### config.mk
export PLATFORM = ihp-sg13g2
export DESIGN_NAME = rvlab_jtag_tap
export DESIGN_NICKNAME = d
export VERILOG_FILES = /design/src/rtl/rvlab_tap_pkg.sv /design/src/rtl/rvlab_jtag_sync.sv /design/src/rtl/rvlab_jtag_tap.sv
export SDC_FILE = /design/constraint.sdc
export NUM_CORES = 1
export LEC_CHECK = 0
export ABC_AREA = 1
export ABC_CLOCK_PERIOD_IN_PS = 3700
export BUFFER_PORTS_ARGS = -buffer_cell sg13g2_buf_1
export CORE_MARGIN = 20
export CORE_UTILIZATION = 50
export CTS_CLUSTER_SIZE = 6
export DETAILED_ROUTE_END_ITERATION = 10
export PLACE_DENSITY = 0.76
export SLEW_MARGIN = 20
export SYNTH_ARGS = -nofsm -noshare
export SYNTH_HDL_FRONTEND = slang
export SYNTH_SLANG_ARGS = --single-unit
### constraint.sdc
create_clock -name clk_i -period 3.7 [get_ports clk_i]
set_clock_uncertainty 0.05 [all_clocks]
set_input_delay 0.555 -clock clk_i [delete_from_list [all_inputs] [get_ports clk_i]]
set_output_delay 0.555 -clock clk_i [all_outputs]
set_load 0.02 [all_outputs]
### src/rtl/rvlab_tap_pkg.sv
// Shared TAP types and constants: IR codes, IDCODE value, DTM register layouts, TAP state encoding.
// No logic; latency and backpressure are not applicable.
package rvlab_tap_pkg;

  localparam logic [4:0] IrIdcode    = 5'h01;
  localparam logic [4:0] IrDtmcsr    = 5'h10;
  localparam logic [4:0] IrDmiAccess = 5'h11;
  localparam logic [4:0] IrBypass    = 5'h1F;

  // Bit 0 must be 1 for a valid IEEE 1149.1 IDCODE.
  localparam logic [31:0] IdcodeValue = 32'h1001_A0B3;

  typedef struct packed {
    logic [13:0] zero1;
    logic        dmihardreset;
    logic        dmireset;
    logic        zero0;
    logic [2:0]  idle;
    logic [1:0]  dmistat;
    logic [5:0]  abits;
    logic [3:0]  version;
  } dtmcs_t;

  typedef struct packed {
    logic [6:0]  addr;
    logic [31:0] data;
    logic [1:0]  op;
  } dmi_req_t;

  typedef enum logic [3:0] {
    TapTlr, TapIdle,
    TapSelDr, TapCapDr, TapShDr, TapEx1Dr, TapPauDr, TapEx2Dr, TapUpdDr,
    TapSelIr, TapCapIr, TapShIr, TapEx1Ir, TapPauIr, TapEx2Ir, TapUpdIr
  } tap_state_e;

endpackage

### src/rtl/rvlab_jtag_sync.sv
// 2-flop synchronisers for TCK/TMS/TDI/TRST plus single-cycle TCK rise/fall strobes.
// Latency: pin edge to strobe 3 clk_i cycles; no backpressure.
module rvlab_jtag_sync (
  input  logic clk_i,
  input  logic rst_ni,
  input  logic i_tck,
  input  logic i_tms,
  input  logic i_tdi,
  input  logic i_trst_n,
  output logic o_tck_rise,
  output logic o_tck_fall,
  output logic o_tms,
  output logic o_tdi,
  output logic o_trst_n
);

  // Bit order {trst_n, tdi, tms, tck}; trst_n resets to its inactive level.
  localparam logic [3:0] SyncRst = 4'b1000;

  logic [3:0] r_meta;
  logic [3:0] r_sync;
  logic       r_tck_d;

  always_ff @(posedge clk_i or negedge rst_ni) begin
    if (!rst_ni) begin
      r_meta  <= SyncRst;
      r_sync  <= SyncRst;
      r_tck_d <= 1'b0;
    end else begin
      r_meta  <= {i_trst_n, i_tdi, i_tms, i_tck};
      r_sync  <= r_meta;
      r_tck_d <= r_sync[0];
    end
  end

  assign o_tck_rise = r_sync[0] & ~r_tck_d;
  assign o_tck_fall = ~r_sync[0] & r_tck_d;
  assign o_tms      = r_sync[1];
  assign o_tdi      = r_sync[2];
  assign o_trst_n   = r_sync[3];

endmodule

### src/rtl/rvlab_jtag_tap.sv
// Oversampled JTAG TAP (IR, IDCODE, BYPASS, DTMCSR, DMIACCESS); RVLAB_TAP_TRST_EN enables jtag_trst_ni.
// Latency: state/shift visible 1 cycle after tck_rise, TDO 1 cycle after tck_fall; no backpressure.
module rvlab_jtag_tap
  import rvlab_tap_pkg::*;
#(
  parameter int          IrWidth   = 5,
  parameter int          DmiWidth  = 41,
  parameter logic [31:0] IdcodeVal = IdcodeValue
) (
  input  logic                clk_i,
  input  logic                rst_ni,
  input  logic                jtag_tck_i,
  input  logic                jtag_tms_i,
  input  logic                jtag_tdi_i,
  input  logic                jtag_trst_ni,
  output logic                jtag_tdo_o,
  output logic                jtag_tdo_oe_o,
  output logic [IrWidth-1:0]  ir_o,
  output logic                tlr_o,
  input  logic [31:0]         dtmcs_rdata_i,
  output logic [31:0]         dtmcs_wdata_o,
  output logic                dtmcs_we_o,
  input  logic [DmiWidth-1:0] dmi_rdata_i,
  output logic [DmiWidth-1:0] dmi_req_o,
  output logic                dmi_req_valid_o
);

  localparam int                 DrIdxW = $clog2(DmiWidth);
  localparam logic [IrWidth-1:0] LIrIdc = IrWidth'(IrIdcode);
  localparam logic [IrWidth-1:0] LIrDtm = IrWidth'(IrDtmcsr);
  localparam logic [IrWidth-1:0] LIrDmi = IrWidth'(IrDmiAccess);

  logic w_tck_rise, w_tck_fall, w_tms, w_tdi, w_trst_n, w_soft_rst;

  rvlab_jtag_sync u_sync (
    .clk_i      (clk_i),
    .rst_ni     (rst_ni),
    .i_tck      (jtag_tck_i),
    .i_tms      (jtag_tms_i),
    .i_tdi      (jtag_tdi_i),
    .i_trst_n   (jtag_trst_ni),
    .o_tck_rise (w_tck_rise),
    .o_tck_fall (w_tck_fall),
    .o_tms      (w_tms),
    .o_tdi      (w_tdi),
    .o_trst_n   (w_trst_n)
  );

`ifdef RVLAB_TAP_TRST_EN
  assign w_soft_rst = ~w_trst_n;
`else
  logic w_unused_trst;
  assign w_unused_trst = w_trst_n;
  assign w_soft_rst    = 1'b0;
`endif

  tap_state_e          r_state, w_state_next;
  logic [IrWidth-1:0]  r_ir, r_ir_sr;
  logic [DmiWidth-1:0] r_dr, w_dr_cap, w_dr_shift;
  logic [DrIdxW-1:0]   w_dr_msb;
  logic                r_tdo;
  logic [31:0]         r_dtmcs_wdata;
  logic                r_dtmcs_we;
  logic [DmiWidth-1:0] r_dmi_req;
  logic                r_dmi_req_vld;

  always_ff @(posedge clk_i or negedge rst_ni) begin
    if (!rst_ni) r_state <= TapTlr;
    else         r_state <= w_state_next;
  end

  always_comb begin
    w_state_next = r_state;
    if (w_soft_rst) begin
      w_state_next = TapTlr;
    end else if (w_tck_rise) begin
      case (r_state)
        TapTlr:   w_state_next = w_tms ? TapTlr   : TapIdle;
        TapIdle:  w_state_next = w_tms ? TapSelDr : TapIdle;
        TapSelDr: w_state_next = w_tms ? TapSelIr : TapCapDr;
        TapCapDr: w_state_next = w_tms ? TapEx1Dr : TapShDr;
        TapShDr:  w_state_next = w_tms ? TapEx1Dr : TapShDr;
        TapEx1Dr: w_state_next = w_tms ? TapUpdDr : TapPauDr;
        TapPauDr: w_state_next = w_tms ? TapEx2Dr : TapPauDr;
        TapEx2Dr: w_state_next = w_tms ? TapUpdDr : TapShDr;
        TapUpdDr: w_state_next = w_tms ? TapSelDr : TapIdle;
        TapSelIr: w_state_next = w_tms ? TapTlr   : TapCapIr;
        TapCapIr: w_state_next = w_tms ? TapEx1Ir : TapShIr;
        TapShIr:  w_state_next = w_tms ? TapEx1Ir : TapShIr;
        TapEx1Ir: w_state_next = w_tms ? TapUpdIr : TapPauIr;
        TapPauIr: w_state_next = w_tms ? TapEx2Ir : TapPauIr;
        TapEx2Ir: w_state_next = w_tms ? TapUpdIr : TapShIr;
        TapUpdIr: w_state_next = w_tms ? TapSelDr : TapIdle;
        default:  w_state_next = TapTlr;
      endcase
    end
  end

  // Active DR length and capture source follow IR; unknown codes act as BYPASS.
  always_comb begin
    w_dr_msb = '0;
    w_dr_cap = '0;
    case (r_ir)
      LIrIdc: begin w_dr_msb = DrIdxW'(31);           w_dr_cap = DmiWidth'(IdcodeVal);     end
      LIrDtm: begin w_dr_msb = DrIdxW'(31);           w_dr_cap = DmiWidth'(dtmcs_rdata_i); end
      LIrDmi: begin w_dr_msb = DrIdxW'(DmiWidth - 1); w_dr_cap = dmi_rdata_i;              end
      default: ;
    endcase
    w_dr_shift           = r_dr >> 1;
    w_dr_shift[w_dr_msb] = w_tdi;
  end

  always_ff @(posedge clk_i or negedge rst_ni) begin
    if (!rst_ni) begin
      r_ir          <= LIrIdc;
      r_ir_sr       <= '0;
      r_dr          <= '0;
      r_tdo         <= 1'b0;
      r_dtmcs_wdata <= '0;
      r_dtmcs_we    <= 1'b0;
      r_dmi_req     <= '0;
      r_dmi_req_vld <= 1'b0;
    end else begin
      r_dtmcs_we    <= 1'b0;
      r_dmi_req_vld <= 1'b0;
      if (w_soft_rst) begin
        r_ir    <= LIrIdc;
        r_ir_sr <= '0;
        r_dr    <= '0;
      end else begin
        if (w_tck_fall) begin
          if (r_state == TapShDr)      r_tdo <= r_dr[0];
          else if (r_state == TapShIr) r_tdo <= r_ir_sr[0];
        end
        if (w_tck_rise) begin
          case (r_state)
            TapCapIr: r_ir_sr <= IrWidth'(1);
            TapShIr:  r_ir_sr <= {w_tdi, r_ir_sr[IrWidth-1:1]};
            TapCapDr: r_dr    <= w_dr_cap;
            TapShDr:  r_dr    <= w_dr_shift;
            default: ;
          endcase
          if (w_state_next == TapTlr)         r_ir <= LIrIdc;
          else if (w_state_next == TapUpdIr)  r_ir <= r_ir_sr;
          if (w_state_next == TapUpdDr) begin
            if (r_ir == LIrDtm) begin
              r_dtmcs_wdata <= r_dr[31:0];
              r_dtmcs_we    <= 1'b1;
            end else if (r_ir == LIrDmi) begin
              r_dmi_req     <= r_dr;
              r_dmi_req_vld <= 1'b1;
            end
          end
        end
      end
    end
  end

  assign jtag_tdo_o      = r_tdo;
  assign jtag_tdo_oe_o   = (r_state == TapShDr) || (r_state == TapShIr);
  assign ir_o            = r_ir;
  assign tlr_o           = (r_state == TapTlr);
  assign dtmcs_wdata_o   = r_dtmcs_wdata;
  assign dtmcs_we_o      = r_dtmcs_we;
  assign dmi_req_o       = r_dmi_req;
  assign dmi_req_valid_o = r_dmi_req_vld;

endmodule

==> results.md, run 1 <==
- DR vias: 5405
- Actual slew at the worst max-slew pin: 352 ps
- # fillers: 1111
- Synthesized area per cell: 17.2 sq um
- Top cells by area, synth: dfrbpq_1 (58%), nand2_1 (7.9%), o21ai_1 (7.7%)
- CTS tree: built
- FF-to-FF End: dmi_req_o[18]
- Setup bufs post-CTS: 0
- CP Launch Type: flip-flop
- HP Start: u_sync.r_meta[1]
- Xor/xnor cell area share of the yosys netlist: 0.125%
- DRC: 0
- CTS Buffer Depth: 3
- Slack of the critical path: 1540 ps
- Metal4 wire len: 787 um
- Max-fanout violation count: 1
- Core Box Area: 0.0224 sq mm
- # IOs: 162
- DIE AREA: 0.0370 sq mm
- Final antenna diode count: 0
- Tcrit/Tclk final: 58.4%
- Final setup viols: 0
- Max-slew violations: 0
- P_int: 4.08 mW
- Sequential group share of total power: 48.5%
- Hold Path Stages: 0
- Worst slack, placed: 1590 ps
- Multi-input gate area: 0.00385 sq mm
- Chip height: 192 um
- Critical path arrival: 2340 ps
- Metal3 routed WL: 11200 um
- Post-CTS sizing: 0
- YS warnings: 1
- Comb power frac: 17.6%
- Min Tclk post-route: 2160 ps
- GR Overflow Total: 0
- Clock power frac: 33.9%
- P_sw: 1.31 mW
- Hold-fix buffers, CTS: 0
- Status: complete, but fails checks
- Drt wl/cell: 27.1 um
- Gpl congestion: 0.563
- Post-Route WL: 25100 um
- Critical path type: flip-flop to flip-flop
- Mux cell area share after synthesis: 0%
- Largest net degree at the start of global routing: 17
- Sw Ratio: 24.3%
- Mapped Nets: 753
- FP Rows: 39
- Clock sinks: 138
- Critical Path RT: 3880 ps
- Worst-case reg-to-reg path depth: 15
- Storage element area: 0.00676 sq mm
- First-pass GRT wire length: 38300 um
- Setup crit end kind: flip-flop
- Setup TNS: 0 ps
- HPWL Detailed: 19300 um
- Maximum VDD drop: 4.70 mV
- Wire length on Metal2: 13100 um
- Tap cells: 0
- Share of layout cells above drive strength 1: 9.49%
- HP Class: flip-flop to flip-flop
- Post-synthesis cell area: 0.0116 sq mm
- Root Buffer: buf_8
- Initial antenna violation count: 0
- Yosys reg bits: 138
- Slew HR: 86.0%
- Gate Count Post-Synth: 674
- Clk Latency, worst-skew pair: 370 ps
- Post-DRT Antenna Nets: 0
- TritonCTS buffer count: 49
- Post-synthesis compound-gate area fraction: 17.0%
- RSZ-0062 raised after global routing: no
- Final number of hold-violating endpoints: 0
- Simple-gate share of the synthesized area: 16.1%
- Pwr/cell area: 377 mW/mm^2
- DR iter-0 viols: 356
- Reg2Reg Setup Slack: 1540 ps
- Initial Utilization: 51.8%
- Yosys cell types: 28
- Largest family of logic cells by synthesized area: compound AO/OA/AOI/OAI gates
- Vias per cell: 5.83
- Worst Setup SP: r_state[0]
- Sequential element share of the synthesized area: 58.2%
- Peak Freq: 463 MHz
- Max Cap Viol: 0
- Final Util: 63.7%
- Reg2reg start: r_state[0]
- Hold_ws: 142 ps
- Leading area contributor after synthesis: dfrbpq_1
- Clock-pin transition on the worst setup and hold timing paths: 30 ps
- Hold endpoint: u_sync.r_sync[1]
- Share of the synthesized area in the top cell type: 58.2%
- DRT Pass-1 Iters: 4
- IO Port Bufs: 160
- Area grow syn2layout: 23.0%
- Static Leak: 608 nW
- CP max FO: 8
- # H-tree levels: 5
- Number of global-route vias before repair: 5776
- Die Width: 192 um
- NumNets Final: 998
- GRT Total Usage: 9.21%
- Failing checks: max-fanout violations
[synthesized netlist by cell type]
master	n
nor2_2	6
nand2b_2	3
inv_4	1
buf_2	12
inv_1	56
buf_1	14
or2_1	1
buf_8	15
nor3_1	4
xnor2_1	1
a22oi_1	40
nand3b_1	1
inv_2	9
buf_4	4
nand4_1	6
a221oi_1	12
dfrbpq_1	138
nand3_1	17
nand2b_1	21
nor2_1	19
o21ai_1	98
nand2_1	126
a21oi_1	45
nand2_2	14
a21oi_2	2
nor2b_1	2
a21o_1	3
nor3_2	4
[cell type report]
class                   count  area share (%)
flip-flops and latches    138            47.3
multi-input cells         425            27.0
repair buffers            239            12.1
clock buffers              49            10.5
inverters                  66            2.67
clock inverters            10           0.381
[layout by cell type (no fill, tap or decap), drive strengths merged]
master / Yosys / routed
buf: 45 / 288
nor2: 25 / 25
nor3: 8 / 8
o21ai: 98 / 98
a21o: 3 / 3
dfrbpq: 138 / 138
or2: 1 / 1
a21oi: 47 / 47
nand4: 6 / 6
nand2b: 24 / 24
nand3: 17 / 17
a221oi: 12 / 12
nor2b: 2 / 2
nand2: 140 / 140
a22oi: 40 / 40
nand3b: 1 / 1
xnor2: 1 / 1
inv: 66 / 76
[logic make-up (layout without fill, tap and decap cells)]
| group | after synthesis | in the layout |
|---|---|---|
| simple gates | 224 | 224 |
| buf+inv | 111 | 364 |
| xor+xnor | 1 | 1 |
| compound gates | 200 | 200 |
| flops | 138 | 138 |
[power by group through the flow]
stage | logic (mW) | registers (mW) | clock network [mW]
after global routing | 1.08 | 2.64 | 1.92
after CTS | 0.961 | 2.62 | 1.84
after detailed placement | 0.950 | 2.63 | 0
final | 0.952 | 2.62 | 1.83
after global placement | 0.932 | 2.62 | 0
after floorplan | 0.631 | 2.64 | 0
[through the flow]
| step | cells | power [mW] | area, sq um |
|---|---|---|---|
| after floorplan | 674 | 3.27 | 11600 |
| after global placement | 868 | 3.56 | 12700 |
| after detailed placement | 868 | 3.58 | 12700 |
| after CTS | 927 | 5.42 | 14300 |
| after global routing | 927 | 5.64 | 14300 |
| final | 927 | 5.39 | 14300 |
[worst max path at each step]
stage | to | slack [ps] | cells past startpoint
CTS | dmi_req_o[18] | 1540 | 15
detailed placement | dmi_req_o[16] | 1590 | 16
global placement | dmi_req_o[19] | 1650 | 16
floorplan | jtag_tdo_oe_o | 2290 | 6
global route | dmi_req_o[18] | 1330 | 16
finish | dmi_req_o[18] | 1540 | 15
[worst max-delay path, cell delays in order (launching register included)]
cell and delay, ps:
dfrbpq_1 220, buf_1 180, nand2_1 90, xnor2_1 100
nand2_2 80, nand2_1 40, nand2_1 60, a21oi_2 120
nor3_2 90, nand2_2 70, buf_1 180, buf_1 200
buf_1 180, buf_1 200, nand2_1 100, o21ai_1 60
[state kept, by name (all words and copies together) (netlist names)]
name and flops:
jtag_tdo_o 1, dtmcs_wdata_o 32, u_sync.r_meta 3, dmi_req_o 41, dtmcs_we_o 1, r_dr 41, r_state 4, u_sync.r_sync 3
u_sync.r_tck_d 1, dmi_req_valid_o 1, ir_o 5, r_ir_sr 5
[per-layer routing]
layer | global-route usage, % | part of all wire (%) | vias up
Metal4 | 0 | 3.1 | 2
Metal2 | 22.7 | 52 | 2448
Metal1 | - | - | 2876
Metal5 | 0 | 0.056 | -
Metal3 | 15.0 | 45 | 79
Note: power is estimated with default switching activity, not from simulation.
==> run 2: changes to the inputs <==
- ABC_CLOCK_PERIOD_IN_PS: 3700 -> 2200
- clock period: 3.7 -> 2.2 ns (I/O delays scaled with it)
==> run 2 against run 1 <==
Non-clock buffer count rose by 16. Sequential share of layout area down 0.53 points. Cell area increased by 1.1%. Critical path depth shrank 1. Die area did not move. Register-to-register slack lost 1200 ps. Routed wire length grew 0.63%. Worst setup slack got worse by 1200 ps. Sequential power increased by 68%. Global-route usage barely moved. The flow still finishes with violations (max-fanout violations). First-iteration DRC count shrank 24%. Utilization up 0.72 points. Critical path type unchanged. Largest power group unchanged.
==> results.md, run 2 (synthesis gave the netlist of run 1 again) <==
- TritonCTS buffer count: 49
- Most frequent cells in the layout: buf_1 (245), dfrbpq_1 (138), nand2_1 (126)
- Most frequent CP cell: nand2_2
- Final setup viols: 0
- GRT Total Usage: 9.17%
- Post-DRT Antenna Nets: 0
- Chip height: 192 um
- Initial antenna violation count: 0
- Gpl congestion: 0.567
- Final number of hold-violating endpoints: 0
- Post-Route WL: 25200 um
- DIE AREA: 0.0370 sq mm
- Most common cell after layout, fill and taps aside: buf_1
- DR iter-0 viols: 269
- Max Cap Viol: 0
- First-pass GRT wire length: 38400 um
- Critical Path RT: 2380 ps
- Critical path type: flip-flop to flip-flop
- Static Leak: 596 nW
- Maximum VDD drop: 9.90 mV
- # placed instances: 881
- Multi-input gate area: 0.00385 sq mm
- Setup bufs post-CTS: 0
- IO Port Bufs: 160
- Min Tclk post-route: 1900 ps
- NumNets Final: 1014
- CP Launch Type: flip-flop
- Critical path arrival: 2080 ps
- CTS Buffer Depth: 3
- Number of global-route vias before repair: 5688
- DRT Pass-1 Iters: 4
- Status: complete, but fails checks
- Peak Freq: 526 MHz
- Root Buffer: buf_8
- Slew HR: 88.8%
- HPWL Detailed: 19500 um
- CP max FO: 8
- # IOs: 162
- DRC: 0
- # H-tree levels: 5
- CP cell instances: buf_1, nand2_1, xnor2_1, nand2_2, nand2_1, nand2_1, nand2_2, nand2_2, nand2b_2, nor3_2, nand2_2, buf_2, buf_1, o21ai_1
- Max-slew violations: 0
- Tcrit/Tclk final: 86.4%
- Tap cells: 0
- Reg2Reg Setup Slack: 300 ps
- Setup crit end kind: flip-flop
- Drt wl/cell: 26.8 um
- Clock sinks: 138
- Largest net degree at the start of global routing: 17
- Area grow syn2layout: 24.4%
- Vias per cell: 5.81
- DR vias: 5478
- CP max stage cell: dfrbpq_1
- Final antenna diode count: 0
- Share of layout cells above drive strength 1: 10.1%
- Crit-path max cell delay: 210 ps
- Die Width: 192 um
- HP Class: input port to flip-flop
- Clock-pin transition on the worst setup and hold timing paths: 30 ps
- # fillers: 1108
- CTS tree: built
- Actual slew at the worst max-slew pin: 280 ps
- Storage element area: 0.00676 sq mm
- FP Rows: 39
- GR Overflow Total: 0
- Non-Filler Instances: 943
- Setup TNS: 0 ps
- Core Box Area: 0.0224 sq mm
- Failing checks: max-fanout violations
- Initial Utilization: 51.8%
- Max-fanout violation count: 1
- Pwr/cell area: 629 mW/mm^2
- Clk Latency, worst-skew pair: 380 ps
- RSZ-0062 raised after global routing: no
[run 2: metrics by stage]
step | setup WS [ps] | hold slack [ps] | cell area, sq um | util [%] | total power, mW
finish | 298 | 119 | 14400 | 64.4 | 9.09
global route | 175 | 64.9 | 14400 | 64.4 | 9.50
CTS | 289 | 99.4 | 14400 | 64.4 | 9.13
detailed placement | 363 | 134 | 12800 | 57.3 | 6.02
global placement | 381 | 135 | 12800 | 57.3 | 5.98
floorplan | 888 | 134 | 11600 | - | 5.50
[run 2: cell type report]
class | instances | share of cell area (%)
Clock buffer | 49 | 10.4
Inverter | 66 | 2.64
Sequential cell | 138 | 46.8
Clock inverter | 10 | 0.377
Multi-Input combinational cell | 425 | 26.7
Timing Repair Buffer | 255 | 13.1
[run 2: where the power goes]
| group | internal, mW | switching [mW] |
|---|---|---|
| sequential | 4.19 | 0.214 |
| clock | 2.17 | 0.910 |
| combinational | 0.520 | 1.09 |
[run 2: final timing paths]
kind | from | endpoint | cells past startpoint
worst max-delay path | r_state[0] | dtmcs_wdata_o[3] | 14
worst min-delay path | dmi_rdata_i[32] | r_dr[32] | 3
worst max register to register | r_state[0] | dtmcs_wdata_o[3] | 14
worst min register to register | u_sync.r_meta[1] | u_sync.r_sync[1] | 0
max in group asynchronous | rst_ni | dmi_req_o[25] | 4
min in group asynchronous | rst_ni | dmi_req_o[16] | 1
[run 2: timing repair]
item	4_1_cts	5_1_grt
endpoints found under the hold margin	3	0
gates resized for setup	0	0
setup endpoints to repair	0	0
hold buffers	3	0
[run 2: per-layer routing]
metal / global-route usage, % / routed length (um) / up-vias
Metal1: - / - / 2907
Metal4: 0 / 603 / 0
Metal2: 22.1 / 13200 / 2474
Metal5: 0 / 0 / -
Metal3: 15.3 / 11400 / 97
[run 2: worst max-delay path, delay by kind of cell, from the launching register on]
family | cells | cell delay (ps)
AOI/OAI and AO/OA | 1 | 130
xor gates and xnor gates | 1 | 120
buffers and inverters | 3 | 510
DFF | 1 | 210
and+or+nand+nor | 9 | 740
==> run 3: changes to the inputs <==
- SYNTH_HIERARCHICAL: unset -> 1
- TNS_END_PERCENT: unset -> 20
==> run 3 against run 2 <==
The flow still finishes with violations (max-fanout violations). Combinational power down 24%. Sequential power is 5.2% lower. Clock power about the same. Flip-flop and latch count stayed put. Utilization barely moved. Total power decreased by 7.0%. Global-route usage shrank 0.20 points. Routed wire length fell by 2.3%. Count of clock-buffer cells in the layout is the same. Critical path type unchanged. Critical endpoint is now dmi_req_o[16]. Largest cell class unchanged. Highest routed layer unchanged.
==> results.md, run 3 <==
- P_int: 6.56 mW
- Final setup viols: 0
- Gpl congestion: 0.522
- Peak Freq: 525 MHz
- YS warnings: 4
- Post-synthesis cell area: 0.0117 sq mm
- GR Overflow Total: 0
- Core Box Area: 0.0225 sq mm
- FP Rows: 39
- Storage element area: 0.00676 sq mm
- Drt wl/cell: 25.7 um
- Worst Setup SP: u_sync/r_sync[0]
- Critical Path RT: 2380 ps
- Clock power frac: 36.2%
- Tcrit/Tclk final: 86.5%
- Gate Count Post-Synth: 694
- RSZ-0062 raised after global routing: no
- Clk Latency, worst-skew pair: 370 ps
- P_sw: 1.90 mW
- DIE AREA: 0.0372 sq mm
- Actual slew at the worst max-slew pin: 307 ps
- Setup TNS: 0 ps
- Maximum VDD drop: 6.53 mV
- WP buf/inv: 5
- Pwr/cell area: 584 mW/mm^2
- Status: complete, but fails checks
- Root Buffer: buf_8
- Slack of the critical path: 296 ps
- Largest net degree at the start of global routing: 17
- Worst slack, placed: 320 ps
- Setup crit end kind: flip-flop
- # fillers: 1144
- Most common cell after layout, fill and taps aside: buf_1
- CTS tree: built
- Crit-path max cell delay: 210 ps
- CP cell instances: inv_2, nor2_2, inv_1, a21oi_1, nand3b_1, nor2b_2, a21oi_2, nor3_2, nand2_2, buf_2, buf_1, buf_1, o21ai_1
- DRT Pass-1 Iters: 4
- Metal3 routed WL: 10900 um
- Most frequent cells in the layout: buf_1 (242), nand2_1 (147), dfrbpq_1 (138)
- Final antenna diode count: 0
- CP max FO: 8
- Max-slew violations: 0
- Share of layout cells above drive strength 1: 9.38%
- HP Start: dmi_rdata_i[39]
- Post-CTS sizing: 0
- Min Tclk post-route: 1900 ps
- Metal4 wire len: 370 um
- Pwr Total: 8.46 mW
- TritonCTS buffer count: 49
- Hold-fix buffers, CTS: 3
- Setup bufs post-CTS: 0
- Max-fanout violation count: 1
- Comb power frac: 14.5%
- HPWL Detailed: 19000 um
- CP Launch Type: flip-flop
- Post-DRT Antenna Nets: 0
- Die Width: 193 um
- Number of global-route vias before repair: 5700
- Chip height: 193 um
- DRC: 0
- # H-tree levels: 5
- First-pass GRT wire length: 38000 um
- Critical path arrival: 2080 ps
- Failing checks: max-fanout violations
- DR vias: 5549
- Sequential group share of total power: 49.3%
- CP max stage cell: dfrbpq_1
- DR iter-0 viols: 283
- Clock-pin transition on the worst setup and hold timing paths: 30 ps
- Mapped Nets: 773
- Final number of hold-violating endpoints: 0
- Static Leak: 591 nW
- Vias per cell: 5.79
- IO Port Bufs: 160
- CTS Buffer Depth: 3
- Most frequent CP cell: buf_1
- Area grow syn2layout: 23.9%
- Reg2reg start: u_sync/r_sync[0]
- Hold_ws: 131 ps
- Wire length on Metal2: 13400 um
- Delay-heaviest family, CP: simple AND/OR/NAND/NOR gates
- Final Util: 64.4%
- Synthesized area per cell: 16.9 sq um
- Initial antenna violation count: 0
- Critical path type: flip-flop to flip-flop
- NumNets Final: 1030
- Max Cap Viol: 0
- # IOs: 162
- Multi-input gate area: 0.00389 sq mm
- GRT Total Usage: 8.97%
- Sw Ratio: 22.4%
- Tap cells: 0
- Post-Route WL: 24700 um
- Initial Utilization: 52.0%
- Clock sinks: 138
- HP Class: input port to flip-flop
- Slew HR: 87.7%
-- run 3: final timing paths --
| check | endpoint | slack, ps | cells after the start |
|---|---|---|---|
| max in group asynchronous | dtmcs_wdata_o[5] | 1170 | 4 |
| setup reg to reg | dmi_req_o[16] | 300 | 13 |
| hold / removal | r_dr[39] | 130 | 3 |
| hold reg to reg | u_sync/r_sync[1] | 140 | 0 |
| setup / recovery | dmi_req_o[16] | 300 | 13 |
| min in group asynchronous | r_ir_sr[2] | 430 | 2 |
-- run 3: power by group through the flow --
| stage | clock (mW) | sequential, mW | combinational [mW] |
|---|---|---|---|
| global placement | 0 | 4.18 | 1.19 |
| finish | 3.06 | 4.17 | 1.22 |
| detailed placement | 0 | 4.19 | 1.21 |
| global route | 3.20 | 4.20 | 1.37 |
| floorplan | 0 | 4.14 | 0.912 |
| CTS | 3.08 | 4.17 | 1.22 |
-- run 3: metrics by stage --
stage,instance area (sq um),std cells
after floorplan,11700,694
after global placement,12900,896
after detailed placement,12900,897
after CTS,14500,959
after global routing,14500,959
final,14500,959
-- run 3: routing by layer --
metal / vias up / share of wire (%) / GRT usage, %
Metal5: - / 0 / 0
Metal4: 0 / 1.5 / 0
Metal3: 84 / 44 / 14.2
Metal2: 2518 / 54 / 22.6
Metal1: 2947 / - / -
-- run 3: final cells by class --
| cell class | count | share of cell area, % |
|---|---|---|
| Sequential cell | 138 | 46.6 |
| Inverter | 73 | 2.88 |
| Clock inverter | 10 | 0.376 |
| Clock buffer | 49 | 10.4 |
| Timing Repair Buffer | 251 | 12.9 |
| Multi-Input combinational cell | 438 | 26.8 |
-- run 3: worst reg2reg max path: stages (launching register included) --
cell and delay, ps:
dfrbpq_1 210, inv_2 40, nor2_2 120, inv_1 110, a21oi_1 80, nand3b_1 110
nor2b_2 80, a21oi_2 90, nor3_2 170, nand2_2 160, buf_2 180, buf_1 120
buf_1 150, o21ai_1 110
